Note: the PDK is modified. The flow below ran on ASAP7 with modified .lib files, in which the cells' delays, pin capacitances and power were randomly rescaled. The results are therefore not those of the original ASAP7. The other PDK files (.lef, .gds, wire RC) are unchanged.

--- config.mk ---
export PLATFORM = asap7
export DESIGN_NAME = ov2640_yuv422_tx
export DESIGN_NICKNAME = d
export VERILOG_FILES = /design/src/rtl/ov2640_yuv422_tx.sv
export SDC_FILE = /design/constraint.sdc
export NUM_CORES = 1
export LEC_CHECK = 0
export ABC_AREA = 1
export ABC_CLOCK_PERIOD_IN_PS = 520
export BC_NLDM_LIB_FILES = /design/modified/asap7sc7p5t_AO_RVT_FF_nldm_211120.lib /design/modified/asap7sc7p5t_INVBUF_RVT_FF_nldm_220122.lib /design/modified/asap7sc7p5t_OA_RVT_FF_nldm_211120.lib /design/modified/asap7sc7p5t_SIMPLE_RVT_FF_nldm_211120.lib /design/modified/asap7sc7p5t_SEQ_RVT_FF_nldm_220123.lib
export BUFFER_PORTS_ARGS = -buffer_cell BUFx2_ASAP7_75t_R
export CAP_MARGIN = 5
export CORE_MARGIN = 1.5
export CORE_UTILIZATION = 45
export CORNER = BC
export DETAILED_ROUTE_END_ITERATION = 12
export HOLD_SLACK_MARGIN = 8.0
export MAX_ROUTING_LAYER = M5
export PLACE_DENSITY = 0.65
export RECOVER_POWER = 50
export SYNTH_ARGS = -nofsm -noshare
export SYNTH_HDL_FRONTEND = slang
export SYNTH_SLANG_ARGS = --single-unit
--- constraint.sdc ---
# times in ps, capacitances in fF
create_clock -name PCLK -period 520 [get_ports PCLK]
set_input_delay 156 -clock PCLK [delete_from_list [all_inputs] [get_ports PCLK]]
set_output_delay 156 -clock PCLK [all_outputs]
set_load 5 [all_outputs]
--- src/rtl/ov2640_yuv422_tx.sv ---
// ov2640_yuv422_tx: DVP-style YUV422 frame transmitter (VSYNC/HREF/DATA, one byte per PCLK).
// Latency: pixel accepted at cycle t -> luma on DATA at t+1, chroma at t+2 (HREF=1 both).
// Backpressure: none; timing free-runs and a missing pixel is replaced by black (0x10/0x80).
// Ports: PCLK/RST_N (sync, active-low); enable; pixel_in/pixel_valid/pixel_ready stream in;
//        VSYNC/HREF/DATA camera byte bus out; frame_done pulse; underflow sticky flag.
module ov2640_yuv422_tx #(
  parameter int H_ACTIVE  = 640,
  parameter int H_BLANK   = 16,
  parameter int V_ACTIVE  = 480,
  parameter int VSYNC_LEN = 3,
  parameter int V_BACK    = 2,
  parameter int V_FRONT   = 2
) (
  input  logic        PCLK,
  input  logic        RST_N,
  input  logic        enable,
  input  logic [15:0] pixel_in,
  input  logic        pixel_valid,
  output logic        pixel_ready,
  output logic        VSYNC,
  output logic        HREF,
  output logic [7:0]  DATA,
  output logic        frame_done,
  output logic        underflow
);

  localparam int H_BYTES = 2 * H_ACTIVE;
  localparam int H_TOTAL = H_BYTES + H_BLANK;
  localparam int V_M0    = (VSYNC_LEN > V_BACK) ? VSYNC_LEN : V_BACK;
  localparam int V_M1    = (V_ACTIVE > V_FRONT) ? V_ACTIVE : V_FRONT;
  localparam int V_MAX   = (V_M0 > V_M1) ? V_M0 : V_M1;
  localparam int HW      = (H_TOTAL > 1) ? $clog2(H_TOTAL) : 1;
  localparam int VW      = (V_MAX > 1) ? $clog2(V_MAX) : 1;

  typedef enum logic [2:0] {S_IDLE, S_VSYNC, S_VBACK, S_ACTIVE, S_VFRONT} state_t;

  // r_state/r_hcnt/r_vcnt describe the position whose outputs are on the pins now;
  // the registered outputs are decoded from the next position.
  state_t          r_state, w_nstate;
  logic [HW-1:0]   r_hcnt, w_nhcnt;
  logic [VW-1:0]   r_vcnt, w_nvcnt;
  logic [VW-1:0]   w_last_line;
  logic            w_frame_end;
  logic            w_byte_next;
  logic            w_vsync_d, w_href_d, w_uf_set, w_vs_start;
  logic [7:0]      w_data_d;
  logic [7:0]      r_chroma;
  logic            r_vsync, r_href, r_frame_done, r_underflow;
  logic [7:0]      r_data;

  // State register.
  always_ff @(posedge PCLK) begin
    if (!RST_N) begin
      r_state <= S_IDLE;
      r_hcnt  <= '0;
      r_vcnt  <= '0;
    end else begin
      r_state <= w_nstate;
      r_hcnt  <= w_nhcnt;
      r_vcnt  <= w_nvcnt;
    end
  end

  // Next-state and counter logic.
  always_comb begin
    w_nstate    = r_state;
    w_nhcnt     = r_hcnt;
    w_nvcnt     = r_vcnt;
    w_frame_end = 1'b0;
    case (r_state)
      S_VSYNC:  w_last_line = VW'(VSYNC_LEN - 1);
      S_VBACK:  w_last_line = VW'(V_BACK - 1);
      S_ACTIVE: w_last_line = VW'(V_ACTIVE - 1);
      default:  w_last_line = VW'(V_FRONT - 1);
    endcase
    if (r_state == S_IDLE) begin
      if (enable) begin
        w_nstate = S_VSYNC;
        w_nhcnt  = '0;
        w_nvcnt  = '0;
      end
    end else if (r_hcnt != HW'(H_TOTAL - 1)) begin
      w_nhcnt = r_hcnt + HW'(1);
    end else begin
      w_nhcnt = '0;
      if (r_vcnt != w_last_line) begin
        w_nvcnt = r_vcnt + VW'(1);
      end else begin
        w_nvcnt = '0;
        case (r_state)
          S_VSYNC:  w_nstate = (V_BACK > 0) ? S_VBACK : S_ACTIVE;
          S_VBACK:  w_nstate = S_ACTIVE;
          S_ACTIVE: begin
            // With no front porch the last active line closes the frame.
            if (V_FRONT > 0) w_nstate = S_VFRONT;
            else             w_frame_end = 1'b1;
          end
          default:  w_frame_end = 1'b1;
        endcase
        if (w_frame_end) w_nstate = enable ? S_VSYNC : S_IDLE;
      end
    end
  end

  // Output decode from the next position; registered below so pins change together.
  always_comb begin
    w_byte_next = (w_nstate == S_ACTIVE) && (w_nhcnt < HW'(H_BYTES));
    pixel_ready = RST_N && w_byte_next && !w_nhcnt[0];
    w_vsync_d   = (w_nstate != S_VSYNC);
    w_href_d    = w_byte_next;
    w_uf_set    = pixel_ready && !pixel_valid;
    w_vs_start  = (w_nstate == S_VSYNC) && (r_state != S_VSYNC);
    w_data_d    = 8'h00;
    if (w_byte_next) begin
      if (!w_nhcnt[0]) w_data_d = pixel_valid ? pixel_in[15:8] : 8'h10;
      else             w_data_d = r_chroma;
    end
  end

  always_ff @(posedge PCLK) begin
    if (!RST_N) begin
      r_vsync      <= 1'b1;
      r_href       <= 1'b0;
      r_data       <= 8'h00;
      r_frame_done <= 1'b0;
      r_underflow  <= 1'b0;
      r_chroma     <= 8'h00;
    end else begin
      r_vsync      <= w_vsync_d;
      r_href       <= w_href_d;
      r_data       <= w_data_d;
      r_frame_done <= w_frame_end;
      if (pixel_ready) r_chroma <= pixel_valid ? pixel_in[7:0] : 8'h80;
      // A miss can never coincide with frame start, so clear and set do not collide.
      if (w_vs_start)    r_underflow <= 1'b0;
      else if (w_uf_set) r_underflow <= 1'b1;
    end
  end

  assign VSYNC      = r_vsync;
  assign HREF       = r_href;
  assign DATA       = r_data;
  assign frame_done = r_frame_done;
  assign underflow  = r_underflow;

endmodule

--- asap7_excerpts/config.mk ---
# Some lines of asap7/config.mk
# The design's config.mk overrides what is set with ?=.
export DONT_USE_CELLS          = *x1p*_ASAP7* *xp*_ASAP7*
export DONT_USE_CELLS          += SDF* ICG*
export PLACE_DENSITY ?= 0.60
export MIN_ROUTING_LAYER       ?= M2
export MIN_CLK_ROUTING_LAYER   ?= M4
export MAX_ROUTING_LAYER       ?= M7
--- asap7_excerpts/tech.lef ---
# Some lines of asap7/lef/asap7_tech_1x_201209.lef
LAYER M2
  TYPE ROUTING ;
  DIRECTION HORIZONTAL ;
  WIDTH 0.018 ;
  PITCH 0.045 0.036 ;
END M2
LAYER M3
  TYPE ROUTING ;
  DIRECTION VERTICAL ;
  PITCH 0.036 ;
  WIDTH 0.018 ;
END M3
LAYER M4
  TYPE ROUTING ;
  DIRECTION HORIZONTAL ;
  PITCH 0.048 ;
  WIDTH 0.024 ;
END M4
LAYER M5
  TYPE ROUTING ;
  DIRECTION VERTICAL ;
  PITCH 0.048 ;
  WIDTH 0.024 ;
END M5
LAYER M6
  TYPE ROUTING ;
  DIRECTION HORIZONTAL ;
  PITCH 0.064 ;
  WIDTH 0.032 ;
END M6
LAYER M7
  TYPE ROUTING ;
  DIRECTION VERTICAL ;
  PITCH 0.064 ;
  WIDTH 0.032 ;
  TYPE ROUTING ;
  DIRECTION VERTICAL ;
END M7
# Some lines of asap7/lef/asap7sc7p5t_28_R_1x_220121a.lef
SITE asap7sc7p5t
  CLASS CORE ;
  SIZE 0.054 BY 0.270 ;
END asap7sc7p5t
--- asap7_excerpts/setRC.tcl ---
# Some lines of asap7/setRC.tcl
# Resistance in kohm and capacitance in fF, per um of wire. Final timing uses extracted values instead.
set_layer_rc -layer M2 -resistance 4.62311E-02 -capacitance 1.84542E-01
set_layer_rc -layer M3 -resistance 3.63251E-02 -capacitance 1.53955E-01
set_layer_rc -layer M4 -resistance 2.03083E-02 -capacitance 1.89434E-01
set_layer_rc -layer M5 -resistance 1.93005E-02 -capacitance 1.71593E-01
set_layer_rc -layer M6 -resistance 1.18619E-02 -capacitance 1.76146E-01
set_layer_rc -layer M7 -resistance 1.25311E-02 -capacitance 1.47030E-01
set_wire_rc -signal -resistance 3.23151E-02 -capacitance 1.73323E-01
set_wire_rc -clock -resistance 5.13971E-02 -capacitance 1.44549E-01
--- asap7_excerpts/modified/cells.lib ---
/* modified .lib (not the original values) */
/* An excerpt, not the whole library; the values are the modified ones that the flow read. It holds,
   for a selection of cell families, the type with the most total area after synthesis of run 1. It
   also covers part of the worst setup path after layout of run 1. Some of that path's arcs have
   their delay table, with only the index points near the path's slews and loads. The other tables
   are samples, cut to their first index points. All files have the units and conditions of the
   first. Everything else is left out. */
/* /design/modified/asap7sc7p5t_AO_RVT_FF_nldm_211120.lib (modified) */
library (asap7sc7p5t_AO_RVT_FF_nldm_211120) {
  delay_model : table_lookup;
  capacitive_load_unit (1,ff);
  leakage_power_unit : "1pW";
  time_unit : "1ps";
  voltage_unit : "1V";
  nom_voltage : 0.77;
  lu_table_template (delay_template_7x7_x1) {
    variable_1 : input_net_transition;
    variable_2 : total_output_net_capacitance;
  }
  cell (AO21x2_ASAP7_75t_R) {
    area : 0.10206;
    pin (Y) {
      direction : output;
      function : "(A1 * A2) + (B)";
      timing () {
        related_pin : "A1";
        timing_sense : positive_unate;
        timing_type : combinational;
        cell_fall (delay_template_7x7_x1) {
          index_1 ("10, 20");
          index_2 ("2.88, 5.76");
          values ( \
            "15.5886, 18.6019", \
            "17.8821, 20.8832" \
          );
        }
      }
    }
    pin (A1) {
      direction : input;
      capacitance : 0.811722;
      rise_capacitance : 0.811722;
      fall_capacitance : 0.802908;
    }
    pin (A2) {
      direction : input;
      capacitance : 0.832581;
      rise_capacitance : 0.832481;
      fall_capacitance : 0.832581;
    }
    pin (B) {
      direction : input;
      capacitance : 0.832912;
      rise_capacitance : 0.823487;
      fall_capacitance : 0.832912;
    }
  }
  cell (AOI21x1_ASAP7_75t_R) {
    area : 0.11664;
    leakage_power () {
      value : 42.8201;
    }
    pin (Y) {
      direction : output;
      function : "(!A1 * !B) + (!A2 * !B)";
    }
    pin (A1) {
      direction : input;
      capacitance : 1.62412;
      rise_capacitance : 1.6025;
      fall_capacitance : 1.62412;
    }
    pin (A2) {
      direction : input;
      capacitance : 1.4276;
      rise_capacitance : 1.42638;
      fall_capacitance : 1.4276;
    }
    pin (B) {
      direction : input;
      capacitance : 1.62652;
      rise_capacitance : 1.62652;
      fall_capacitance : 1.62326;
    }
  }
}
/* /design/modified/asap7sc7p5t_INVBUF_RVT_FF_nldm_220122.lib (modified) */
library (asap7sc7p5t_INVBUF_RVT_FF_nldm_211120) {
  lu_table_template (delay_template_7x7_x1) {
    variable_1 : input_net_transition;
    variable_2 : total_output_net_capacitance;
  }
  cell (BUFx2_ASAP7_75t_R) {
    area : 0.0729;
    leakage_power () {
      value : 50.4476;
    }
    pin (Y) {
      direction : output;
      function : "A";
      timing () {
        related_pin : "A";
        timing_sense : positive_unate;
        timing_type : combinational;
        cell_fall (delay_template_7x7_x1) {
          index_1 ("20, 40");
          index_2 ("2.88, 5.76");
          values ( \
            "25.678, 30.4521", \
            "31.8318, 36.7686" \
          );
        }
      }
    }
    pin (A) {
      direction : input;
      capacitance : 0.813629;
      rise_capacitance : 0.813629;
      fall_capacitance : 0.813155;
    }
  }
  cell (INVx1_ASAP7_75t_R) {
    area : 0.04374;
    leakage_power () {
      value : 13.0465;
    }
    pin (Y) {
      direction : output;
      function : "!A";
      timing () {
        related_pin : "A";
        timing_sense : negative_unate;
        timing_type : combinational;
        cell_rise (delay_template_7x7_x1) {
          index_1 ("20, 40, 80");
          index_2 ("5.76, 11.52");
          values ( \
            "17.9952, 29.4209", \
            "23.2625, 34.8693", \
            "31.3145, 45.3671" \
          );
        }
      }
    }
    pin (A) {
      direction : input;
      capacitance : 0.923017;
      rise_capacitance : 0.922965;
      fall_capacitance : 0.923017;
    }
  }
}
/* /design/modified/asap7sc7p5t_OA_RVT_FF_nldm_211120.lib (modified) */
library (asap7sc7p5t_OA_RVT_FF_nldm_211120) {
  lu_table_template (delay_template_7x7_x1) {
    variable_1 : input_net_transition;
    variable_2 : total_output_net_capacitance;
  }
  cell (OA21x2_ASAP7_75t_R) {
    area : 0.10206;
    leakage_power () {
      value : 82.8751;
    }
    pin (Y) {
      direction : output;
      function : "(A1 * B) + (A2 * B)";
      timing () {
        related_pin : "A1";
        timing_sense : positive_unate;
        timing_type : combinational;
        cell_rise (delay_template_7x7_x1) {
          index_1 ("5, 10, 20");
          index_2 ("1.44, 2.88, 5.76");
          values ( \
            "19.8829, 23.1, 28.6104", \
            "21.7408, 24.9586, 30.4648", \
            "25.3028, 28.4875, 33.9825" \
          );
        }
      }
    }
    pin (A1) {
      direction : input;
      capacitance : 0.704927;
      rise_capacitance : 0.695537;
      fall_capacitance : 0.704927;
    }
    pin (A2) {
      direction : input;
      capacitance : 0.739279;
      rise_capacitance : 0.739279;
      fall_capacitance : 0.7392;
    }
    pin (B) {
      direction : input;
      capacitance : 0.725406;
      rise_capacitance : 0.725406;
      fall_capacitance : 0.717347;
    }
  }
}
/* /design/modified/asap7sc7p5t_SIMPLE_RVT_FF_nldm_211120.lib (modified) */
library (asap7sc7p5t_SIMPLE_RVT_FF_nldm_250407) {
  lu_table_template (delay_template_7x7) {
    variable_1 : input_net_transition;
    variable_2 : total_output_net_capacitance;
  }
  power_lut_template (power_template_7x7) {
    variable_1 : input_transition_time;
    variable_2 : total_output_net_capacitance;
  }
  cell (AND3x1_ASAP7_75t_R) {
    area : 0.08748;
    cell_leakage_power : 29.017;
    leakage_power () {
      value : 29.017;
    }
    pin (Y) {
      direction : output;
      function : "(A * B * C)";
      timing () {
        related_pin : "A";
        timing_sense : positive_unate;
        timing_type : combinational;
        cell_rise (delay_template_7x7) {
          index_1 ("5, 10");
          index_2 ("0.72, 1.44");
          values ( \
            "22.6085, 26.283", \
            "24.4109, 28.0649" \
          );
        }
      }
    }
    pin (A) {
      direction : input;
      capacitance : 0.679455;
      rise_capacitance : 0.678519;
      fall_capacitance : 0.679455;
    }
    pin (B) {
      direction : input;
      capacitance : 0.636945;
      rise_capacitance : 0.636945;
      fall_capacitance : 0.625327;
    }
    pin (C) {
      direction : input;
      capacitance : 0.671234;
      rise_capacitance : 0.671234;
      fall_capacitance : 0.658817;
    }
  }
  cell (NAND2x1_ASAP7_75t_R) {
    area : 0.08748;
    cell_leakage_power : 26.2882;
    leakage_power () {
      value : 26.2882;
    }
    pin (Y) {
      direction : output;
      function : "(!A) + (!B)";
      timing () {
        related_pin : "A";
        timing_sense : negative_unate;
        timing_type : combinational;
        cell_rise (delay_template_7x7) {
          index_1 ("5, 10, 20");
          index_2 ("0.72, 1.44, 2.88, 5.76");
          values ( \
            "5.81621, 7.3179, 10.237, 15.9713", \
            "7.04549, 8.55615, 11.4951, 17.2506", \
            "9.22072, 11.0182, 14.073, 19.8389" \
          );
        }
      }
      internal_power () {
        related_pin : "B";
        rise_power (power_template_7x7) {
          index_1 ("5, 10");
          index_2 ("0.72, 1.44");
          values ( \
            "0.186474, 0.203877", \
            "0.170076, 0.185174" \
          );
        }
      }
    }
    pin (A) {
      direction : input;
      capacitance : 1.34872;
      rise_capacitance : 1.34872;
      fall_capacitance : 1.30664;
    }
    pin (B) {
      direction : input;
      capacitance : 1.35069;
      rise_capacitance : 1.34868;
      fall_capacitance : 1.35069;
    }
  }
  cell (NOR2x1_ASAP7_75t_R) {
    area : 0.08748;
    cell_leakage_power : 23.8539;
    leakage_power () {
      value : 23.8539;
    }
    pin (Y) {
      direction : output;
      function : "(!A * !B)";
      internal_power () {
        related_pin : "B";
        rise_power (power_template_7x7) {
          index_1 ("5, 10");
          index_2 ("0.72, 1.44");
          values ( \
            "0.402116, 0.411409", \
            "0.391784, 0.399491" \
          );
        }
      }
    }
    pin (A) {
      direction : input;
      capacitance : 1.27464;
      rise_capacitance : 1.23172;
      fall_capacitance : 1.27464;
    }
    pin (B) {
      direction : input;
      capacitance : 1.2919;
      rise_capacitance : 1.2919;
      fall_capacitance : 1.28961;
    }
  }
  cell (NOR2x2_ASAP7_75t_R) {
    area : 0.1458;
    pin (Y) {
      direction : output;
      function : "(!A * !B)";
      timing () {
        related_pin : "A";
        timing_sense : negative_unate;
        timing_type : combinational;
        cell_fall (delay_template_7x7) {
          index_1 ("5, 10, 20, 40");
          index_2 ("5.76, 11.52");
          values ( \
            "9.75568, 15.1849", \
            "10.9977, 16.4433", \
            "13.5103, 18.9964", \
            "17.4618, 23.9925" \
          );
        }
      }
    }
    pin (A) {
      direction : input;
      capacitance : 2.46672;
      rise_capacitance : 2.38537;
      fall_capacitance : 2.46672;
    }
    pin (B) {
      direction : input;
      capacitance : 2.6051;
      rise_capacitance : 2.6051;
      fall_capacitance : 2.60016;
    }
  }
  cell (OR2x2_ASAP7_75t_R) {
    area : 0.08748;
    cell_leakage_power : 51.2635;
    leakage_power () {
      value : 51.2635;
    }
    pin (Y) {
      direction : output;
      function : "(A) + (B)";
      timing () {
        related_pin : "A";
        timing_sense : positive_unate;
        timing_type : combinational;
        cell_rise (delay_template_7x7) {
          index_1 ("5, 10");
          index_2 ("1.44, 2.88");
          values ( \
            "20.2829, 23.6274", \
            "22.499, 25.8349" \
          );
        }
      }
    }
    pin (A) {
      direction : input;
      capacitance : 0.545413;
      rise_capacitance : 0.533435;
      fall_capacitance : 0.545413;
    }
    pin (B) {
      direction : input;
      capacitance : 0.54344;
      rise_capacitance : 0.54344;
      fall_capacitance : 0.542897;
    }
  }
  cell (XOR2x2_ASAP7_75t_R) {
    area : 0.16038;
    cell_leakage_power : 100.941;
    leakage_power () {
      value : 100.941;
    }
    pin (Y) {
      direction : output;
      function : "(A * !B) + (!A * B)";
      timing () {
        related_pin : "A";
        timing_sense : non_unate;
        timing_type : combinational;
        cell_rise (delay_template_7x7) {
          index_1 ("5, 10");
          index_2 ("1.44, 2.88, 5.76");
          values ( \
            "28.1651, 31.3172, 36.6832", \
            "29.9542, 33.1114, 38.4762" \
          );
        }
      }
    }
    pin (A) {
      direction : input;
      capacitance : 1.37424;
      rise_capacitance : 1.26783;
      fall_capacitance : 1.37424;
    }
    pin (B) {
      direction : input;
      capacitance : 1.4928;
      rise_capacitance : 1.4928;
      fall_capacitance : 1.48378;
    }
  }
}
/* /design/modified/asap7sc7p5t_SEQ_RVT_FF_nldm_220123.lib (modified) */
library (asap7sc7p5t_SEQ_RVT_FF_nldm_220123) {
  lu_table_template (delay_template_7x7) {
    variable_1 : input_net_transition;
    variable_2 : total_output_net_capacitance;
  }
  power_lut_template (passive_power_template_7x1) {
    variable_1 : input_transition_time;
  }
  cell (DFFHQNx1_ASAP7_75t_R) {
    area : 0.2916;
    leakage_power () {
      value : 90.4188;
    }
    pin (QN) {
      direction : output;
      function : "IQN";
      timing () {
        related_pin : "CLK";
        timing_sense : non_unate;
        timing_type : rising_edge;
        cell_fall (delay_template_7x7) {
          index_1 ("40, 80, 160");
          index_2 ("5.76, 11.52, 23.04");
          values ( \
            "57.4148, 71.9019, 98.6145", \
            "62.4898, 76.9611, 103.693", \
            "69.0781, 83.568, 110.286" \
          );
        }
      }
    }
    pin (CLK) {
      direction : input;
      capacitance : 0.631632;
      rise_capacitance : 0.626113;
      fall_capacitance : 0.631632;
      internal_power () {
        when : "(!D * !QN)";
        fall_power (passive_power_template_7x1) {
          index_1 ("5, 10, 20");
          values ( \
            "0.576651, 0.571996, 0.567854" \
          );
        }
      }
    }
    pin (D) {
      direction : input;
      capacitance : 0.751833;
      rise_capacitance : 0.751833;
      fall_capacitance : 0.7493;
    }
    ff (IQN,IQNN) {
      clocked_on : "CLK";
      next_state : "!D";
    }
  }
}
# results with the modified .lib
---- Use of the excerpt's cells after synthesis of run 1 ----
cells by type
  cell                           count  area (um^2)
  DFFHQNx1                       43     12.539
  NAND2x1                        56     4.899
  NOR2x1                         34     2.974
  AOI21x1                        24     2.799
  INVx1                          50     2.187
  AND3x1                         13     1.137
  OA21x2                         11     1.123
  NOR2x2                         7      1.021
  XOR2x2                         3      0.481
  BUFx2                          5      0.364
  AO21x2                         1      0.102
  OR2x2                          1      0.087
  types not in the excerpt (21)  87     11.562
  total                          335    41.276

---- Slew, load and delay along the final worst setup path of run 1 ----
With extracted wires. A load is pins plus wire; the timer also models wire resistance, so a delay can differ from the table's value at that load.
start of the path
  kind .................................... reg-to-output
  clock arrival at the launching flip-flop .. 58.5 ps
arc by arc
  cell      pins       edge in and out  wire delay to the input (ps)  slew at the input (ps)  load (fF)  arc delay (ps)  arrival at the output (ps)
  DFFHQNx1  CLK to QN  rise to fall     0.0                           47.5                    7.60       62.6            121.1
  INVx1     A to Y     fall to rise     0.7                           47.9                    9.27       32.0            153.7
  NOR3x2    A to Y     rise to fall     0.5                           49.3                    9.30       22.3            176.5
  NAND2x1   B to Y     fall to rise     1.2                           34.8                    3.05       16.3            194.0
  NAND2x1   A to Y     rise to fall     0.2                           20.1                    2.14       8.3             202.5
  NAND2x1   A to Y     fall to rise     0.2                           10.9                    2.49       10.8            213.5
  NOR2x2    A to Y     rise to fall     0.2                           15.3                    7.22       13.4            227.1
  AO21x2    A1 to Y    fall to fall     0.7                           19.5                    5.49       20.0            247.8
  NAND3x2   A to Y     fall to rise     1.0                           14.5                    3.68       10.2            259.0
  NOR2x2    B to Y     rise to fall     0.3                           17.0                    3.67       9.4             268.7
  NAND2x2   A to Y     fall to rise     0.2                           12.1                    3.70       9.8             278.7
  NOR2x2    B to Y     rise to fall     0.3                           12.8                    14.43      17.6            296.6
  BUFx2     A to Y     fall to fall     2.2                           37.0                    5.15       34.5            333.3
at the end point
  data arrival time ....................... 333.8 ps
  required time ........................... 364.0 ps
  path slack .............................. 30.2 ps

# results with the modified .lib
==> impl_metrics.py, run 1 <==
metrics = {
    "logic_synthesis": {
        "netlist.area_leader.share_pct": 30.4,
        "ys_warn_count": 1,
        "seq_area_frac_synth_pct": 30.4,
        "syn_avg_cell_area_um2": 0.123,
        "syn-num-nets": 355,
        "async_reset_ff_share_pct": 0,
        "syn_area_um2": 41.3,
        "synth_top_cell_by_area": "DFFHQNx1",
        "synth_cell_types": 33,
        "synth_cells": 335,
        "yosys_register_bits": 43,
        "synth_flop_cell": "DFFHQNx1",
        "ys_top_cells_by_area": "DFFHQNx1, NAND2x1, NOR2x1",
    },
    "place": {
        "dp_hpwl_um": 568,
        "place_area_um2": 45.2,
        "port_buffers": 32,
        "pre_cts_slack_ps": 51.2,
        "gp_congestion": 0.577,
    },
    "power_and_ir_drop": {
        "power_frac_seq_pct": 47.0,
        "p_switching_mw": 0.0863,
        "p_total_mw": 0.216,
        "p_clk_share_pct": 34.9,
        "p_per_area_nw_per_um2": 4720,
        "p_leak_nw": 14.1,
        "p_int_mw": 0.130,
        "sw_frac_of_total_pct": 40.0,
        "combPwrFrac_pct": 18.0,
        "ir_worst_vdd_mv": 1.60,
    },
    "floorplanning": {
        "coreArea_um2": 90.3,
        "die_w_um": 12.6,
        "ios": 33,
        "dieArea_um2": 158,
        "die_h_um": 12.6,
        "initial_utilization_pct": 45.7,
        "core.rowCount": 35,
    },
    "setup_path": {
        "rrSetupSlack_ps": 227,
        "r2r_start": "r_state[2]",
        "worstPathArrival_ps": 334,
        "worst-path-max-fanout": 10,
        "r2r_cells": 10,
        "start_kind": "flip-flop",
        "critical_path.startpoint": "r_state[2]",
        "crit_required_ps": 364,
        "end_kind": "output pin",
        "r2r-end": "DATA[6]",
        "worstSetupEndpoint": "pixel_ready",
        "crit_type": "flip-flop to output pin",
    },
    "sta": {
        "final.setup.tns_ps": 0,
        "setup_ws_ps": 30.2,
        "max_freq_ghz": 2.04,
        "setup_viol": 0,
        "tightest_slew_ps": 163,
        "period_share_pct": 94.2,
        "min_period_ps": 490,
        "fin_hold_ws_ps": 36.7,
        "clock_skew_ps": 7.27,
        "hold_viol_final": 0,
        "relSlewSlack_pct": 49.2,
        "rsz0062_at_grt": "false",
        "slew_violations": 0,
    },
    "clocking": {
        "cts_repair_resize_count": 0,
        "clk_pin_slew_ps": 48,
        "clockBufferDepth": 2,
        "clock-root-buffer": "BUFx2",
        "ctsHoldBuffers": 0,
        "cts_tree": "done",
        "clock-sinks": 43,
        "cts_setup_buffers": 0,
        "cts_max_level": 2,
        "cts-buffers-inserted": 5,
        "clkLatencyLatePin_ps": 61,
    },
    "grt": {
        "grt_use_total_pct": 7.38,
        "grt_pass1_wl_um": 1200,
        "overflow": 0,
        "grt_pass1_vias": 2555,
        "grt_max_degree": 26,
    },
    "cells_and_area": {
        "mostFrequentLayoutCell": "NAND2x1",
        "antenna_cells": 0,
        "drive_above_1_share_pct": 27.5,
        "nNetsFinal": 390,
        "layout_common_cells": "NAND2x1, INVx1, DFFHQNx1",
        "area_delta_synth_final_pct": 10.8,
        "design_area_um2": 45.8,
    },
    "drt": {
        "wl_m3_um": 314,
        "wl_m4_um": 38,
        "wire_per_inst_um": 1.61,
        "initialDrtViolationCount": 67,
        "viasPerCell": 5.98,
        "detail_route.wirelength_um": 708,
        "vias": 2635,
        "dr.pass1.iters": 4,
        "wl_m2_um": 316,
        "route.detailed.drc": 0,
        "ant_nets": 0,
    },
    "run": {
        "cap_violations": 0,
    },
    "hold_path": {
        "hold_path.class": "flip-flop to flip-flop",
    },
    "status": {
        "outcome": "completed",
    },
}
cell type report:
class | instances | area (um2)
Timing Repair Buffer | 36 | 2.64
Sequential cell | 43 | 12.5
Clock buffer | 5 | 0.365
Tap cell | 70 | 2.04
Fill cell | 511 | 44.6
Clock inverter | 3 | 0.277
Multi-Input combinational cell | 226 | 25.2
Inverter | 58 | 2.70
worst min-delay path by stage:
stage / startpoint / end / cells after the start
2_1_floorplan: underflow / underflow / 1
3_3_place_gp: underflow / underflow / 1
3_5_place_dp: underflow / underflow / 1
4_1_cts: underflow / underflow / 1
5_1_grt: underflow / underflow / 1
6_report: underflow / underflow / 1
power groups by stage:
stage	Sequential (mW)	Combinational (mW)	Clock, mW
after global placement	0.105	0.0391	0
after detailed placement	0.105	0.0393	0
final	0.102	0.0389	0.0755
after floorplan	0.105	0.0341	0
after CTS	0.102	0.0394	0.0773
after global routing	0.102	0.0408	0.0807
cells in the mapped netlist (3+ instances only):
library cell and count:
NOR2x1 34, OA21x2 11, AO21x1 20, NAND2x1 56, NOR2x2 7, XOR2x2 3, DFFHQNx1 43, INVx3 3
AO31x2 9, NOR3x1 6, OA211x2 5, NAND3x1 14, AND2x2 10, AOI21x1 24, AND3x1 13, BUFx2 5
INVx1 50, INVx2 4
worst max-delay path, stage by stage (launching register included):
cell and delay (ps):
DFFHQNx1 63, INVx1 32, NOR3x2 22, NAND2x1 16, NAND2x1 8, NAND2x1 11
NOR2x2 13, AO21x2 20, NAND3x2 10, NOR2x2 9, NAND2x2 10, NOR2x2 18
BUFx2 34
logic make-up after synthesis:
logic type | synth area share (%)
buffers and inverters | 8.58
xor gates and xnor gates | 1.55
AOI/OAI and AO/OA | 23.1
and+or+nand+nor | 36.4
DFF | 30.4
per-layer routing:
layer | track usage [%] | share of wire (%) | vias up
M1 | - | - | 1144
M2 | 13.7 | 45 | 1369
M3 | 10.4 | 44 | 87
M4 | 1.42 | 5.4 | 35
M5 | 2.22 | 5.5 | 0
M6 | - | 0 | 0
M7 | - | 0 | -
flip-flops by register name, indices dropped and copies added, names as in the netlist:
name / count
r_state: 3
underflow: 1
DATA: 8
HREF: 1
frame_done: 1
r_hcnt: 11
VSYNC: 1
r_vcnt: 9
r_chroma: 8
stage by stage:
step,util (%),cells
2_1_floorplan,-,335
3_3_place_gp,50.0,433
3_5_place_dp,50.0,433
4_1_cts,50.8,441
5_1_grt,50.7,441
6_report,50.7,441
Power figures use the tool's default switching activity.
==> run 2: changes to the inputs <==
--- a/config.mk
+++ b/config.mk
@@ -5,7 +5,6 @@
 export SDC_FILE = /design/constraint.sdc
 export NUM_CORES = 1
 export LEC_CHECK = 0
-export ABC_AREA = 1
 export ABC_CLOCK_PERIOD_IN_PS = 520
 export BC_NLDM_LIB_FILES = /design/modified/asap7sc7p5t_AO_RVT_FF_nldm_211120.lib /design/modified/asap7sc7p5t_INVBUF_RVT_FF_nldm_220122.lib /design/modified/asap7sc7p5t_OA_RVT_FF_nldm_211120.lib /design/modified/asap7sc7p5t_SIMPLE_RVT_FF_nldm_211120.lib /design/modified/asap7sc7p5t_SEQ_RVT_FF_nldm_220123.lib
 export BUFFER_PORTS_ARGS = -buffer_cell BUFx2_ASAP7_75t_R
@@ -16,7 +15,7 @@
 export DETAILED_ROUTE_END_ITERATION = 12
 export HOLD_SLACK_MARGIN = 8.0
 export MAX_ROUTING_LAYER = M5
-export PLACE_DENSITY = 0.65
+export PLACE_DENSITY = 0.66
 export RECOVER_POWER = 50
 export SYNTH_ARGS = -nofsm -noshare
 export SYNTH_HDL_FRONTEND = slang
# results with the modified .lib
==> run 2 against run 1 <==
Final area fell by 7.0%. Clock skew fell by 0.76 ps. Register-to-register slack got worse by 76 ps. Critical path type unchanged. Critical endpoint unchanged. Largest power group unchanged.
==> impl_metrics.py, run 2 <==
metrics = {
    "drt": {
        "vias": 2765,
        "ant_nets": 0,
        "route.detailed.drc": 0,
        "dr.pass1.iters": 3,
        "initialDrtViolationCount": 98,
        "viasPerCell": 6.71,
        "detail_route.wirelength_um": 715,
        "wire_per_inst_um": 1.74,
    },
    "setup_path": {
        "crit_required_ps": 364,
        "critical_path.startpoint": "r_vcnt[5]",
        "worstPathArrival_ps": 362,
        "r2r_start": "r_hcnt[9]",
        "worst-path-max-fanout": 4,
        "end_kind": "output pin",
        "crit_type": "flip-flop to output pin",
        "start_kind": "flip-flop",
    },
    "sta": {
        "clock_skew_ps": 6.51,
        "max_freq_ghz": 1.93,
        "setup_ws_ps": 1.67,
        "period_share_pct": 99.7,
        "hold_viol_final": 0,
        "slew_violations": 0,
        "tightest_slew_ps": 76.7,
        "rsz0062_at_grt": "true",
        "relSlewSlack_pct": 76.0,
        "min_period_ps": 518,
        "setup_viol": 0,
    },
    "cells_and_area": {
        "reg_top3": "r_hcnt x11, r_vcnt x9",
        "utilization_pct": 55.3,
        "layout_common_cells": "BUFx2, INVx1, DFFHQNx1",
        "area_delta_synth_final_pct": 18.4,
        "largest_reg_flops": 11,
        "design_area_um2": 42.6,
        "drive_above_1_share_pct": 44.5,
        "regMostFlops": "r_hcnt",
        "mostFrequentLayoutCell": "BUFx2",
        "nNetsFinal": 367,
        "antenna_cells": 0,
    },
    "floorplanning": {
        "coreArea_um2": 77.0,
        "dieArea_um2": 143,
        "die_w_um": 11.9,
        "ios": 33,
        "initial_utilization_pct": 46.7,
        "core.rowCount": 32,
        "die_h_um": 11.9,
    },
    "clocking": {
        "clkLatencyLatePin_ps": 59,
        "cts_tree": "done",
        "clock-sinks": 43,
        "ctsHoldBuffers": 0,
        "clockBufferDepth": 2,
        "cts_max_level": 2,
        "clock-root-buffer": "BUFx2",
        "cts-buffers-inserted": 5,
        "clk_pin_slew_ps": 46,
    },
    "place": {
        "port_buffers": 32,
        "dp_hpwl_um": 505,
        "place_area_um2": 39.7,
        "pre_cts_slack_ps": 26.1,
        "gp_congestion": 0.594,
    },
    "grt": {
        "grt_use_total_pct": 7.99,
        "grt_pass1_vias": 2474,
        "overflow": 0,
        "grt_pass1_wl_um": 1150,
        "grt_max_degree": 26,
    },
    "run": {
        "cap_violations": 0,
    },
    "logic_synthesis": {
        "yosys-top-cells-count": "DFFHQNx1, INVx1, NOR2x1",
        "yosysMostFrequentCell": "DFFHQNx1",
        "syn-num-nets": 310,
        "synth_flop_cell": "DFFHQNx1",
        "netlist.area_leader.share_pct": 34.9,
        "ys_warn_count": 1,
        "synth_top_cell_by_area": "DFFHQNx1",
        "syn_avg_cell_area_um2": 0.124,
        "synth_cell_types": 37,
        "yosys_register_bits": 43,
        "synth_cells": 290,
        "ys_top_cells_by_area": "DFFHQNx1, NOR2x1, AO21x1",
        "async_reset_ff_share_pct": 0,
        "syn_area_um2": 36.0,
        "seq_area_frac_synth_pct": 34.9,
    },
    "status": {
        "outcome": "completed",
    },
    "power_and_ir_drop": {
        "p_leak_nw": 16.2,
        "p_per_area_nw_per_um2": 4730,
        "p_total_mw": 0.201,
        "ir_worst_vdd_mv": 1.53,
    },
    "hold_path": {
        "hold_path.class": "flip-flop to flip-flop",
        "worstHoldStart": "underflow",
    },
}
run 2: timing repair:
action / 4_1_cts / 5_1_grt
setup endpoints to repair: 1 / 1
setup buffers: 17 / 7
pin swaps: 10 / 10
gates resized for setup: 14 / 4
cloned: 0 / 0
run 2: logic make-up after synthesis:
| logic type | count (synthesis) | synth area share, % |
|---|---|---|
| AOI/OAI and AO/OA | 64 | 20.6 |
| xor gates and xnor gates | 2 | 0.892 |
| buffers and inverters | 48 | 7.22 |
| DFF | 43 | 34.9 |
| and+or+nand+nor | 133 | 36.4 |
run 2: worst max-delay path, stage by stage (launching register included):
cell and delay [ps]:
DFFHQNx1 49, INVx1 14, OR5x1 67, AND2x2 37, OR5x1 49, AO22x2 18
AND5x2 30, NAND2x1 10, INVx1 6, BUFx3 21
run 2: metal layers:
layer / global-route usage [%] / routed length [um] / up-vias
M7: - / 0 / -
M6: - / 0 / 0
M5: 1.53 / 23 / 0
M4: 1.75 / 70 / 24
M3: 12.2 / 329 / 148
M2: 14.3 / 292 / 1462
M1: - / - / 1131
run 2: cell type report:
class                      instances  area (um2)
clock buffer                       6       0.437
clock inverter                     2       0.146
fill                             436        34.4
inverter                          36        1.60
multi-input combinational        199        20.9
sequential                        43        12.7
tap                               64        1.87
timing repair buffer              62        4.93
run 2: path summary, 6_finish.rpt:
check	end	slack [ps]	depth (start not counted)
setup reg to reg	r_vcnt[8]	152	9
hold reg to reg	underflow	43	1
setup / recovery	pixel_ready	2	9
hold / removal	underflow	43	1
run 2: power by group:
group	leakage, nW	internal, mW	total (mW)	switching [mW]
sequential	4.54	0.0990	0.0998	0.000794
clock	0.190	0.0191	0.0704	0.0513
combinational	11.5	0.0121	0.0311	0.0190
total	16.2	0.130	0.201	0.0712
run 2: stage by stage:
stage          setup TNS (ps)  hold WS, ps  std cells
2_1_floorplan               0         40.1        290
3_3_place_gp                0         41.3        380
3_5_place_dp                0         42.1        380
4_1_cts                 -3.06         43.7        405
5_1_grt                 -7.16         45.8        412
6_report                    0         43.2        412
==> run 3: changes to the inputs <==
--- a/config.mk
+++ b/config.mk
@@ -14,7 +14,6 @@
 export CORNER = BC
 export DETAILED_ROUTE_END_ITERATION = 12
 export HOLD_SLACK_MARGIN = 8.0
-export MAX_ROUTING_LAYER = M5
 export PLACE_DENSITY = 0.66
 export RECOVER_POWER = 50
 export SYNTH_ARGS = -nofsm -noshare
# results with the modified .lib
==> run 3 against run 2 <==
The run now ends with negative setup slack unresolved. Routed wire length down 3.6%. First-iteration DRC count down 7.1%. Cell count down 2.4%. Register-to-register slack better by 5 ps. Setup slack worse by 1.7 ps. Clock power up 2%.
==> impl_metrics.py, run 3 (synthesized netlist as in run 2, its figures left out) <==
metrics = {
    "floorplanning": {
        "ios": 33,
        "die_w_um": 11.9,
        "die_h_um": 11.9,
        "coreArea_um2": 77.0,
        "initial_utilization_pct": 46.7,
        "dieArea_um2": 143,
        "core.rowCount": 32,
    },
    "grt": {
        "grt_max_degree": 26,
        "overflow": 0,
        "grt_pass1_wl_um": 1150,
        "grt_use_total_pct": 6.11,
        "grt_pass1_vias": 2616,
    },
    "drt": {
        "initialDrtViolationCount": 91,
        "wire_per_inst_um": 1.71,
        "vias": 2662,
        "detail_route.wirelength_um": 689,
        "wl_m4_um": 60,
        "wl_m2_um": 285,
        "dr.pass1.iters": 4,
        "viasPerCell": 6.62,
        "wl_m3_um": 320,
        "ant_nets": 0,
        "route.detailed.drc": 0,
    },
    "place": {
        "dp_hpwl_um": 509,
        "port_buffers": 32,
        "gp_congestion": 0.530,
    },
    "clocking": {
        "clock-root-buffer": "BUFx2",
        "clkLatencyLatePin_ps": 59,
        "cts-buffers-inserted": 5,
        "clk_pin_slew_ps": 46,
        "clock-sinks": 43,
        "cts_tree": "done",
        "cts_max_level": 2,
        "clockBufferDepth": 2,
    },
    "setup_path": {
        "r2r_cells": 8,
        "crit_top_cell": "NAND2x1",
        "crit_type": "flip-flop to output pin",
        "critical_path.startpoint": "r_hcnt[5]",
        "worstPathCellList": "NAND2x1, OR5x2, OR2x6, OA31x2, OR4x2, AND5x2, NAND2x1, INVx1, BUFx3",
        "worstSetupEndpoint": "pixel_ready",
        "start_kind": "flip-flop",
        "worstPathArrival_ps": 364,
        "worst-path-max-fanout": 7,
        "r2r_start": "r_state[0]",
        "end_kind": "output pin",
        "cpPeakStageDelay_ps": 70,
        "crit_required_ps": 364,
        "rrSetupSlack_ps": 157,
        "r2r-end": "r_chroma[6]",
        "slowest_stage": "OR5x2",
    },
    "power_and_ir_drop": {
        "power_frac_seq_pct": 49.7,
        "ir_worst_vdd_mv": 1.26,
        "sw_frac_of_total_pct": 36.5,
        "p_switching_mw": 0.0736,
        "p_leak_nw": 15.3,
        "p_per_area_nw_per_um2": 4840,
        "combPwrFrac_pct": 14.8,
        "p_int_mw": 0.128,
        "p_clk_share_pct": 35.5,
    },
    "cells_and_area": {
        "nNetsFinal": 357,
        "largest_reg_flops": 11,
        "fill_cells": 435,
        "antenna_cells": 0,
        "regMostFlops": "r_hcnt",
        "multi_input_area_um2": 20.8,
        "regArea_um2": 12.7,
        "drive_above_1_share_pct": 40.8,
        "layout_common_cells": "BUFx2, INVx1, DFFHQNx1",
        "mostFrequentLayoutCell": "BUFx2",
        "utilization_pct": 54.1,
        "reg_top3": "r_hcnt x11, r_vcnt x9",
        "area_delta_synth_final_pct": 15.8,
    },
    "sta": {
        "max_freq_ghz": 1.92,
        "hold_viol_final": 0,
        "slew_violations": 0,
        "setup_ws_ps": -0.0476,
        "final.setup.tns_ps": -0.0476,
        "min_period_ps": 520,
        "relSlewSlack_pct": 73.2,
        "tightest_slew_ps": 85.7,
        "setup_viol": 1,
        "fin_hold_ws_ps": 43.7,
        "rsz0062_at_grt": "true",
        "clock_skew_ps": 5.72,
        "period_share_pct": 100,
    },
    "hold_path": {
        "hold_path.class": "flip-flop to flip-flop",
    },
    "status": {
        "violations": "negative setup slack",
        "outcome": "finished with violations",
    },
    "run": {
        "cap_violations": 0,
    },
}
==> run 3: changes by cell type in the layout (fill, tap and decap cells not counted), sizes merged <==
cell | previous run | this run
INV | 38 | 39
BUF | 68 | 57
==> run 3: routing by layer <==
layer	up-vias	track usage [%]	share of wire, %
M7	-	0	0
M6	0	0	0
M5	0	1.53	3.2
M4	18	1.95	8.7
M3	122	12.2	46
M2	1411	14.0	41
M1	1111	-	-
==> run 3: power groups by stage <==
stage | registers [mW] | clock network (mW) | logic, mW
after floorplan | 0.103 | 0 | 0.0241
after global placement | 0.104 | 0 | 0.0291
after detailed placement | 0.104 | 0 | 0.0289
after CTS | 0.100 | 0.0735 | 0.0299
after global routing | 0.101 | 0.0773 | 0.0310
final | 0.100 | 0.0716 | 0.0298
==> run 3: layout make-up <==
class	instances	area share, %
Inverter	36	3.78
Multi-Input combinational cell	199	50.1
Clock buffer	5	0.876
Sequential cell	43	30.4
Timing Repair Buffer	52	9.81
Tap cell	64	4.48
Clock inverter	3	0.560
==> run 3: worst min-delay path by stage <==
stage / startpoint / depth (start not counted) / endpoint / slack, ps
2_1_floorplan: underflow / 1 / underflow / 40
3_3_place_gp: underflow / 1 / underflow / 41
3_5_place_dp: underflow / 1 / underflow / 42
4_1_cts: underflow / 1 / underflow / 44
5_1_grt: underflow / 1 / underflow / 46
6_report: underflow / 1 / underflow / 44
==> run 3: through the flow <==
step                      area [um2]  instances  power [mW]  setup slack, ps
after CTS                       41.3        398       0.204            -3.74
after floorplan                 36.0        290       0.127             18.0
after global placement          39.7        381       0.133             26.5
after global routing            41.6        402       0.209            -10.1
after detailed placement        39.7        381       0.133             26.0
final                           41.6        402       0.202          -0.0476
==> run 3: worst max-delay path, delay by kind of cell (launching register included) <==
family | cells | cell delay [ps]
simple gates | 6 | 200
flops | 1 | 55
buf+inv | 2 | 26
compound gates | 1 | 22
==> run 3: what timing repair did <==
| item | 4_1_cts | 5_1_grt |
|---|---|---|
| pin swaps | 9 | 6 |
| hold buffers | 0 | 0 |
| setup endpoints to repair | 1 | 1 |
| setup buffers | 9 | 4 |
| gates resized for setup | 9 | 2 |
